--- config.mk ---
export PLATFORM = ihp-sg13g2
export DESIGN_NAME = viterbi_decoder_param
export DESIGN_NICKNAME = d
export VERILOG_FILES = /design/src/rtl/viterbi_decoder_param.sv
export SDC_FILE = /design/constraint.sdc
export NUM_CORES = 1
export LEC_CHECK = 0
export ABC_AREA = 1
export ABC_CLOCK_PERIOD_IN_PS = 6000
export BUFFER_PORTS_ARGS = -buffer_cell sg13g2_buf_2
export CORE_UTILIZATION = 45
export CTS_CLUSTER_SIZE = 7
export DETAILED_ROUTE_END_ITERATION = 8
export HOLD_SLACK_MARGIN = 0.03
export PLACE_DENSITY = 0.72
export SYNTH_ARGS = -nofsm -noshare
export SYNTH_HDL_FRONTEND = slang
export SYNTH_SLANG_ARGS = --single-unit
--- constraint.sdc ---
create_clock -name clk -period 6 [get_ports clk]
set_clock_uncertainty 0.15 [all_clocks]
set_input_delay 1.8 -clock clk [delete_from_list [all_inputs] [get_ports clk]]
set_output_delay 1.8 -clock clk [all_outputs]
set_load 0.005 [all_outputs]
--- src/rtl/viterbi_decoder_param.sv ---
// Hard-decision rate-1/2 Viterbi decoder with full add-compare-select and
// register-exchange survivors; valid/ready handshake on input and output.
module viterbi_decoder_param #(
  parameter int             K        = 3,
  parameter logic [K-1:0]   G0       = 3'b111,
  parameter logic [K-1:0]   G1       = 3'b101,
  parameter int             TB_DEPTH = 15,
  parameter int             METRIC_W = 6
) (
  input  logic                clk,
  input  logic                reset,
  input  logic                in_valid,
  output logic                in_ready,
  input  logic [1:0]          in_sym,
  output logic                out_valid,
  input  logic                out_ready,
  output logic                out_bit,
  output logic [METRIC_W-1:0] out_metric
);

  localparam int SW = K - 1;
  localparam int NS = 1 << SW;
  localparam int CW = $clog2(TB_DEPTH + 1);

  localparam logic [METRIC_W-1:0] PM_MAX    = {METRIC_W{1'b1}};
  localparam logic [METRIC_W-1:0] PM_INIT   = {1'b1, {(METRIC_W-1){1'b0}}};
  localparam logic [CW-1:0]       FILL_FULL = CW'(TB_DEPTH);
  localparam logic [CW-1:0]       FILL_LAST = CW'(TB_DEPTH - 1);

  logic [METRIC_W-1:0] pm       [NS];
  logic [METRIC_W-1:0] pm_norm  [NS];
  logic [METRIC_W-1:0] pm_new   [NS];
  logic [TB_DEPTH-1:0] path     [NS];
  logic [TB_DEPTH-1:0] path_new [NS];
  logic [METRIC_W-1:0] pm_min;
  logic [METRIC_W-1:0] best_m;
  logic [SW-1:0]       best_st;
  logic [CW-1:0]       fill;
  logic                accept;
  logic                load;

  // Hamming distance between the received pair and the branch the encoder
  // would emit leaving state ps with input u.
  function automatic logic [1:0] branch_metric(input logic [SW-1:0] ps,
                                               input logic          u,
                                               input logic [1:0]    sym);
    logic [K-1:0] sr;
    logic [1:0]   diff;
    sr   = {u, ps};
    diff = sym ^ {^(sr & G0), ^(sr & G1)};
    return {1'b0, diff[1]} + {1'b0, diff[0]};
  endfunction

  function automatic logic [METRIC_W-1:0] sat_add(input logic [METRIC_W-1:0] a,
                                                  input logic [1:0]          b);
    logic [METRIC_W:0] sum;
    sum = {1'b0, a} + {{(METRIC_W-1){1'b0}}, b};
    return sum[METRIC_W] ? PM_MAX : sum[METRIC_W-1:0];
  endfunction

  always_comb begin
    pm_min = pm[0];
    for (int i = 1; i < NS; i++) begin
      if (pm[i] < pm_min) pm_min = pm[i];
    end
    for (int i = 0; i < NS; i++) begin
      pm_norm[i] = pm[i] - pm_min;
    end
  end

  // ACS: ties between the two predecessors resolve to the b=0 branch.
  always_comb begin
    logic [SW-1:0]       ns;
    logic [SW-1:0]       ps0;
    logic [SW-1:0]       ps1;
    logic [METRIC_W-1:0] cand0;
    logic [METRIC_W-1:0] cand1;
    logic                take1;
    ns    = '0;
    ps0   = '0;
    ps1   = '0;
    cand0 = '0;
    cand1 = '0;
    take1 = 1'b0;
    for (int i = 0; i < NS; i++) begin
      ns    = SW'(i);
      ps0   = {ns[SW-2:0], 1'b0};
      ps1   = {ns[SW-2:0], 1'b1};
      cand0 = sat_add(pm_norm[ps0], branch_metric(ps0, ns[SW-1], in_sym));
      cand1 = sat_add(pm_norm[ps1], branch_metric(ps1, ns[SW-1], in_sym));
      take1 = cand1 < cand0;
      pm_new[i]   = take1 ? cand1 : cand0;
      path_new[i] = take1 ? {path[ps1][TB_DEPTH-2:0], ns[SW-1]}
                          : {path[ps0][TB_DEPTH-2:0], ns[SW-1]};
    end
  end

  always_comb begin
    best_st = '0;
    best_m  = pm_new[0];
    for (int i = 1; i < NS; i++) begin
      if (pm_new[i] < best_m) begin
        best_m  = pm_new[i];
        best_st = SW'(i);
      end
    end
  end

  assign in_ready = !out_valid || out_ready;
  assign accept   = in_valid && in_ready;
  assign load     = accept && (fill >= FILL_LAST);

  always_ff @(posedge clk) begin
    if (reset) begin
      for (int i = 0; i < NS; i++) begin
        pm[i]   <= (i == 0) ? '0 : PM_INIT;
        path[i] <= '0;
      end
      fill       <= '0;
      out_valid  <= 1'b0;
      out_bit    <= 1'b0;
      out_metric <= '0;
    end else begin
      if (accept) begin
        for (int i = 0; i < NS; i++) begin
          pm[i]   <= pm_new[i];
          path[i] <= path_new[i];
        end
        if (fill != FILL_FULL) fill <= fill + 1'b1;
      end
      if (load) begin
        out_valid  <= 1'b1;
        out_bit    <= path_new[best_st][TB_DEPTH-1];
        out_metric <= best_m;
      end else if (out_ready) begin
        out_valid <= 1'b0;
      end
    end
  end

endmodule

==> impl_metrics.toml, run 1 <==
[clocking]
root_buffer = "buf_8"
cts_tree = "built"
cts_hold_buf = 0
clockBufferDepth = 2
clk_latency_ps = 290
cts_max_level = 4
cts_setup_buffers = 0
clk_pin_slew_ps = 30
cts-resized-gates = 0
cts_sinks = 83
cts_buffers = 17

[layout]
n_antenna_cell = 0
multiInputGateArea_um2 = 6420
nFillCells = 1575
drive_gt1_frac = 0.0946
area_growth_pct = 13.4
final_common_cell = "nand2_1"
seqCellArea_um2 = 4070
final_cell_mix = "nand2_1 (175), o21ai_1 (170), inv_1 (167)"
fin_nets = 1137

[sta]
hold_viol = 0
slew_viol_final = 0
period_needed_ps = 5440
rsz0062_at_grt = "no"
worst_slew_pin_slew_ps = 435
fin_crit_sh = 0.906
max_slew_margin = 0.827
drv_fanout = 1
setup_viol = 0
max_freq_mhz = 184
timing.final.ws_setup_ps = 565
tns_ps = 0

[floorplanning]
ios = 15
dieArea_um2 = 38600
coreArea_um2 = 25600
n_tap_cell = 0
start_util = 0.459
die_h_um = 197
die_width_um = 197
placementRows = 42

[detailed_routing]
wl_metal2_mm = 12.0
viasPerCell = 5.54
routed.top_layer = "Metal4"
firstDrtPassIters = 4
wl_mm = 22.1
ant_nets = 0
route.metal4.wl_um = 807
drc = 0
drtIter0Drc = 407
wl_metal3_mm = 9.25
wl_per_cell_um = 19.4
via_count = 6324

[worst_hold_path]
hold_path.class = "reg2reg"

[global_route]
grt_max_degree = 17
antenna_found_initial = 0
grt_pass1_wl_mm = 35.9
overflow = 0
grt_pass1_vias = 6106
grtUsageTotal = 0.0777

[synthesis]
synth_seq_cells = 83
seq_area_frac_synth = 0.346
synth_area_per_cell_um2 = 11.7
synthCells = 1007
yosysUniqueCellTypes = 28
synth_area_um2 = 11700
ys_warn_count = 1

[place]
place_ws_ps = 486
gp_congestion = 0.468
place_hpwl_mm = 17.9
port_buffers = 9

[flow_run]
maxCapViolations = 0

[setup_path]
worst_ep_arrival_time_ps = 5460
slowest_delay_ps = 240
cpMostUsedCell = "nand2_2"
crit_path_top_delay_cell = "dfrbpq_1"
start_kind = "register"
worstSetupPathType = "reg2reg"
end_kind = "register"
path_max_fanout = 8
cp.required_ps = 6030

[run_status]
status = "finished with violations"
failed_checks = "fanout limit"
==> worst max-delay path: cells and delay by family (launching register included) <==
family                    cells  cell delay, ps
and+or+nand+nor              47            3260
buffers and inverters         8             800
AOI/OAI and AO/OA             7             650
DFF                           1             240
xor gates and xnor gates      1             200
==> routing by layer <==
layer	vias up	GRT usage
Metal1	3421	-
Metal2	2747	0.200
Metal3	156	0.119
Metal4	0	0
Metal5	-	0
==> cells by family after synthesis <==
family	Yosys count	share of synthesized area
muxes	1	0.00154
other	2	0.00124
AOI/OAI and AO/OA	279	0.222
buffers and inverters	204	0.106
xor gates and xnor gates	32	0.0396
DFF	83	0.346
and+or+nand+nor	406	0.284
==> final timing paths <==
check / startpoint / slack, ps / depth (start not counted) / to
setup / recovery: pm[1][3]$_SDFFCE_PN0P_ / 560 / 63 / out_bit$_SDFFE_PP0P_
setup reg to reg: pm[1][3]$_SDFFCE_PN0P_ / 560 / 63 / out_bit$_SDFFE_PP0P_
hold reg to reg: pm[3][2]$_SDFFCE_PN0P_ / 150 / 2 / pm[3][2]$_SDFFCE_PN0P_
hold / removal: pm[3][2]$_SDFFCE_PN0P_ / 150 / 2 / pm[3][2]$_SDFFCE_PN0P_
==> per-stage QoR <==
| step | instance area [um^2] | hold slack [ps] | instances | util |
|---|---|---|---|---|
| after CTS | 13200 | 148 | 1131 | 0.517 |
| final | 13300 | 146 | 1142 | 0.520 |
| after global routing | 13300 | 158 | 1142 | 0.520 |
| after global placement | 12400 | 133 | 1101 | 0.485 |
| after floorplan | 12400 | 118 | 1093 | - |
| after detailed placement | 12400 | 139 | 1101 | 0.485 |
==> flip-flops by register name, summed over array words and instances, names as in the netlist <==
| signal | count |
|---|---|
| path | 52 |
| fill | 4 |
| out_bit | 1 |
| pm | 24 |
| out_metric | 1 |
| out_valid | 1 |
==> cell usage after synthesis, drive strengths merged <==
library cell,count,area [um^2]
nand2,227,1840
o21ai,170,1540
inv,163,911
nor2,94,711
a21oi,92,873
dfrbpq,83,4070
buf,41,332
nand3,41,372
xnor2,26,377
nor2b,21,198
a22oi,14,152
nand2b,14,127
and2,6,54.4
xor2,6,87.1
a21o,3,38.1
nand4,2,21.8
mux2,1,18.1
nand3b,1,12.7
tiehi,1,7.26
tielo,1,7.26
==> cell type report <==
cell class                      count  area share
Multi-Input combinational cell    718       0.482
Sequential cell                    83       0.305
Inverter                          163      0.0684
Clock buffer                       17      0.0563
Tie cell                           88      0.0480
Timing Repair Buffer               60      0.0345
Clock inverter                     13     0.00531
Power of run 1 is left out: the tool's default activity adds up to more than one toggle a clock period on the data nets, which glitch-free logic cannot reach.
==> inputs of run 2 (changes only) <==
Settings changed: ABC_AREA 1 to not set, PLACE_DENSITY 0.72 to 0.71, SLEW_MARGIN set to 25.
==> run 2 against run 1 <==
  * The run still ends with fanout limit unresolved
  * Final cell count increased by 44%
  * Cell area increased by 46%
  * Sequential cell count unchanged
  * Via count increased by 80%
  * Highest routed layer is now Metal5
  * Synthesized area increased by 54%
==> impl_metrics.toml, run 2 <==
[sta]
period_needed_ps = 5760
max_freq_mhz = 174
max_slew_margin = 0.800
slew_viol_final = 0
worst_slew_pin_slew_ps = 503
drv_fanout = 1
setup_viol = 0
fin_crit_sh = 0.960
hold_viol = 0
hold_ws_ps = 156

[synthesis]
ys_warn_count = 1
seq_area_frac_synth = 0.225
synth_area_um2 = 18000
synth_seq_cells = 83
yosys.area_share.simple = 0.360
synth.area.mux_share = 0.0765
yosys-top-cells-area = "dfrbpq_1 (23%), nor2_1 (9.7%), mux2_1 (7.5%)"
yosysTopAreaCell = "dfrbpq_1"
synth_xor_xnor_area_share = 0.0249
synthCells = 1512
yosysUniqueCellTypes = 41
synth_comb_area_leader = "simple AND/OR/NAND/NOR gates"
synth_common_cells = "nor2_1 (242), a21oi_1 (136), o21ai_1 (123)"
synth_compound_area_frac = 0.215
synth_area_per_cell_um2 = 11.9
synthDominantCellAreaShare = 0.225
synthFlopType = "dfrbpq_1"
post-synth-top-count-cell = "nor2_1"

[clocking]
clockBufferDepth = 2
cts_max_level = 4
cts_sinks = 83
clk_pin_slew_ps = 30
clk_latency_ps = 300
root_buffer = "buf_8"
cts_buffers = 17
cts_tree = "built"

[layout]
top_regs = "path (52), pm (24), fill (4)"
n_antenna_cell = 0
top_register = "path"
drive_gt1_frac = 0.0485
final_common_cell = "nor2_1"
area_growth_pct = 7.41
fin_area_um2 = 19400
final_cell_mix = "nor2_1 (242), buf_1 (152), a21oi_1 (135)"
fin_nets = 1645
largest_reg_flops = 52

[global_route]
antenna_found_initial = 0
use_metal4 = 0.00197
grtUsagemetal2 = 0.244
grtUsageTotal = 0.0988
use_metal3 = 0.158
grt_pass1_vias = 10418
grt_pass1_wl_mm = 65.9
overflow = 0
busiest_layer = "Metal2"
grt_max_degree = 17

[detailed_routing]
ant_nets = 0
via_count = 11363
drtIter0Drc = 1002
drc = 0
wl_mm = 42.5
wl_metal2_mm = 20.3
firstDrtPassIters = 5
wl_metal3_mm = 19.0
viasPerCell = 6.89
route.metal4.wl_mm = 3.17
wl_per_cell_um = 25.7

[floorplanning]
die_width_um = 235
placementRows = 52
dieArea_um2 = 55300
start_util = 0.460
coreArea_um2 = 39200
die_h_um = 235
n_tap_cell = 0
ios = 15

[setup_path]
path_max_fanout = 8
start_kind = "register"
slowest_delay_ps = 320
worstSetupPathType = "reg2reg"
end_kind = "register"
cpMostUsedCell = "o21ai_1"
cp.required_ps = 6010
worst_ep_arrival_time_ps = 5770
crit_path_top_delay_cell = "a221oi_1"

[place]
gp_congestion = 0.509
place_hpwl_mm = 34.5
place_area_um2 = 18200
port_buffers = 9

[run_status]
failed_checks = "fanout limit"
status = "finished with violations"

[flow_run]
maxCapViolations = 0

[worst_hold_path]
hold_path.class = "reg2reg"
## run 2: cell types whose count changed in the layout (fill, tap and decap cells not counted), sizes merged, moves of 75 or more
| cell | before | now |
|---|---|---|
| buf | 77 | 195 |
| nor2 | 94 | 252 |
| nor3 | 0 | 114 |
| mux2 | 1 | 76 |
| nand2 | 227 | 111 |
| inv | 176 | 62 |
## run 2: per-stage QoR
stage / setup WS, ps / utilization / setup TNS, ps / std cells
finish: 242 / 0.494 / 0 / 1650
global route: -82.5 / 0.494 / -180 / 1650
CTS: 116 / 0.485 / 0 / 1609
detailed placement: 156 / 0.464 / 0 / 1579
floorplan: 1230 / - / 0 / 1598
global placement: 359 / 0.464 / 0 / 1579
## run 2: kinds of logic (layout without fill, tap and decap cells)
family	after synthesis	after routing
buf+inv	205	257
other cells	2	88
compound gates	375	375
mux	76	76
flops	83	83
xor+xnor	31	31
simple gates	740	740
## run 2: metal layers
metal   up-vias  share of wire
Metal5        -         0.0023
Metal3      530           0.45
Metal4       11          0.075
Metal2     5263           0.48
Metal1     5559              -
## run 2: path summary, 6_finish.rpt
check | from | to | slack, ps | cells past startpoint
min | out_metric[0]$_SDFFE_PP0P_ | out_metric[0]$_SDFFE_PP0P_ | 160 | 2
max reg2reg | pm[0][5]$_SDFFCE_PN0P_ | out_bit$_SDFFE_PP0P_ | 240 | 33
min reg2reg | out_metric[0]$_SDFFE_PP0P_ | out_metric[0]$_SDFFE_PP0P_ | 160 | 2
max | pm[0][5]$_SDFFCE_PN0P_ | out_bit$_SDFFE_PP0P_ | 240 | 33
## run 2: repair_timing
item | in CTS | in global routing
hold buffers | 0 | 0
setup buffers | 0 | 41
setup endpoints to repair | 0 | 27
gates resized for setup | 0 | 5
## run 2: cell type report
type | count | area (um^2)
timing repair buffer | 178 | 1370
inverter | 49 | 272
fill | 2446 | 19900
clock inverter | 13 | 70.8
sequential | 83 | 4070
clock buffer | 17 | 749
tie | 88 | 639
multi-input combinational | 1222 | 12200
## run 2: critical path, delay by kind of cell (launching register included)
family / cells / cell delay (ps)
AO/OA/AOI/OAI: 19 / 3310
buffers and inverters: 5 / 720
AND/OR/NAND/NOR: 7 / 950
XOR/XNOR: 1 / 130
multiplexers: 1 / 170
flip-flops: 1 / 210
Power of run 2 is left out for the same reason.
==> inputs of run 3 (changes only) <==
Settings changed: CORE_UTILIZATION 45 to 43, PLACE_DENSITY 0.71 to 0.69.
==> run 3 against run 2 <==
  * The flow still finishes with violations (fanout limit)
  * Register-to-register slack better by 110 ps
  * Setup slack better by 110 ps
  * Core utilization is 2.2 points lower
  * Critical endpoint unchanged
  * First-iteration DRC count is 3.9% lower
  * Global-route usage is 0.24 points lower
  * Fmax is 1.9% higher
  * Non-clock buffer count is 4 lower
  * Worst hold slack worse by 6.8 ps
  * Count of clock-buffer cells in the layout stayed put
  * Highest routed layer unchanged
  * Die area is 4.0% higher
==> impl_metrics.toml, run 3 (synthesis results as in run 2) <==
[run_status]
status = "finished with violations"
failed_checks = "fanout limit"

[setup_path]
slowest_delay_ps = 280
r2r_slack_ps = 350
reg2reg_to = "out_bit$_SDFFE_PP0P_"
r2r_cells = 32
cpMostUsedCell = "a221oi_1"
path_max_fanout = 8
start_kind = "register"
worst_ep_arrival_time_ps = 5660
crit_path_top_delay_cell = "or4_1"
cp.required_ps = 6010
worstSetupPathType = "reg2reg"
reg2reg_from = "pm[0][3]$_SDFFCE_PN0P_"
end_kind = "register"

[flow_run]
maxCapViolations = 0

[floorplanning]
placementRows = 53
dieArea_um2 = 57500
start_util = 0.440
coreArea_um2 = 41000
ios = 15
die_width_um = 240
die_h_um = 240
n_tap_cell = 0

[sta]
hold_viol = 0
max_freq_mhz = 177
max_slew_margin = 0.808
worst_slew_pin_slew_ps = 481
drv_fanout = 1
slew_viol_final = 0
setup_viol = 0
hold_ws_ps = 149
period_needed_ps = 5650
fin_crit_sh = 0.942

[detailed_routing]
drc = 0
viasPerCell = 6.88
ant_nets = 0
wl_mm = 42.7
drtIter0Drc = 963
wl_per_cell_um = 25.9
firstDrtPassIters = 7
via_count = 11330

[global_route]
grtUsagemetal2 = 0.239
busiest_layer = "Metal2"
use_metal4 = 0.00144
antenna_found_initial = 0
use_metal3 = 0.154
grt_pass1_vias = 10602
grt_pass1_wl_mm = 67.3
overflow = 0
grt_max_degree = 17
grtUsageTotal = 0.0964

[clocking]
cts_tree = "built"
clk_pin_slew_ps = 30
root_buffer = "buf_8"
cts_hold_buf = 0
clockBufferDepth = 2
cts_max_level = 4
clk_latency_ps = 300
cts_buffers = 17
cts_sinks = 83

[layout]
drive_gt1_frac = 0.0480
final_common_cell = "nor2_1"
area_growth_pct = 7.15
largest_reg_flops = 52
nFillCells = 2600
final_cell_mix = "nor2_1 (241), buf_1 (150), a21oi_1 (135)"
n_antenna_cell = 0
top_register = "path"
top_regs = "path (52), pm (24), fill (4)"
fin_nets = 1641

[worst_hold_path]
hold_path.class = "reg2reg"
min_to = "out_metric[0]$_SDFFE_PP0P_"
min_from = "out_metric[0]$_SDFFE_PP0P_"
min_path_cells = 2

[place]
gp_congestion = 0.532
port_buffers = 9
place_hpwl_mm = 34.4
run 3: cell type report:
cell class | instances | area (um^2) | area share
inverters | 49 | 272 | 0.0141
clock inverters | 13 | 70.8 | 0.00366
multi-input cells | 1222 | 12200 | 0.632
clock buffers | 17 | 749 | 0.0388
tie cells | 88 | 639 | 0.0330
repair buffers | 174 | 1320 | 0.0681
flip-flops and latches | 83 | 4070 | 0.210
run 3: metal layers:
| layer | vias to the layer above | wire (um) |
|---|---|---|
| Metal4 | 19 | 2820 |
| Metal3 | 520 | 19000 |
| Metal1 | 5546 | - |
| Metal5 | - | 76 |
| Metal2 | 5245 | 20800 |
run 3: repair_timing:
item                       CTS  global route
setup buffers                0            39
setup endpoints to repair    0            23
resized for setup            0             3
run 3: how the worst max path moves through the flow:
stage	startpoint	end	slack, ps	cells past startpoint
3_5_place_dp	pm[0][2]$_SDFFCE_PN0P_	out_bit$_SDFFE_PP0P_	260	31
2_1_floorplan	pm[0][5]$_SDFFCE_PN0P_	out_bit$_SDFFE_PP0P_	1230	38
4_1_cts	pm[0][2]$_SDFFCE_PN0P_	out_bit$_SDFFE_PP0P_	240	30
5_1_grt	pm[0][2]$_SDFFCE_PN0P_	path[2][10]$_DFFE_PP_	-0.1	33
6_report	pm[0][3]$_SDFFCE_PN0P_	out_bit$_SDFFE_PP0P_	350	32
3_3_place_gp	pm[0][2]$_SDFFCE_PN0P_	out_bit$_SDFFE_PP0P_	360	31
run 3: critical path: cells and delay by family, from the launching register on:
kind | cells | cell delay (ps)
buf+inv | 5 | 800
simple gates | 10 | 1730
mux | 1 | 230
compound gates | 16 | 2350
flops | 1 | 270
run 3: stage by stage:
stage | std cells | setup WS, ps | cell area [um^2] | setup TNS [ps] | utilization
3_3_place_gp | 1577 | 356 | 18200 | 0 | 0.444
5_1_grt | 1646 | -0.111 | 19300 | -0.111 | 0.472
4_1_cts | 1607 | 243 | 19000 | 0 | 0.464
3_5_place_dp | 1577 | 265 | 18200 | 0 | 0.444
2_1_floorplan | 1598 | 1230 | 18700 | 0 | -
6_report | 1646 | 350 | 19300 | 0 | 0.472
Power of run 3 is left out for the same reason.
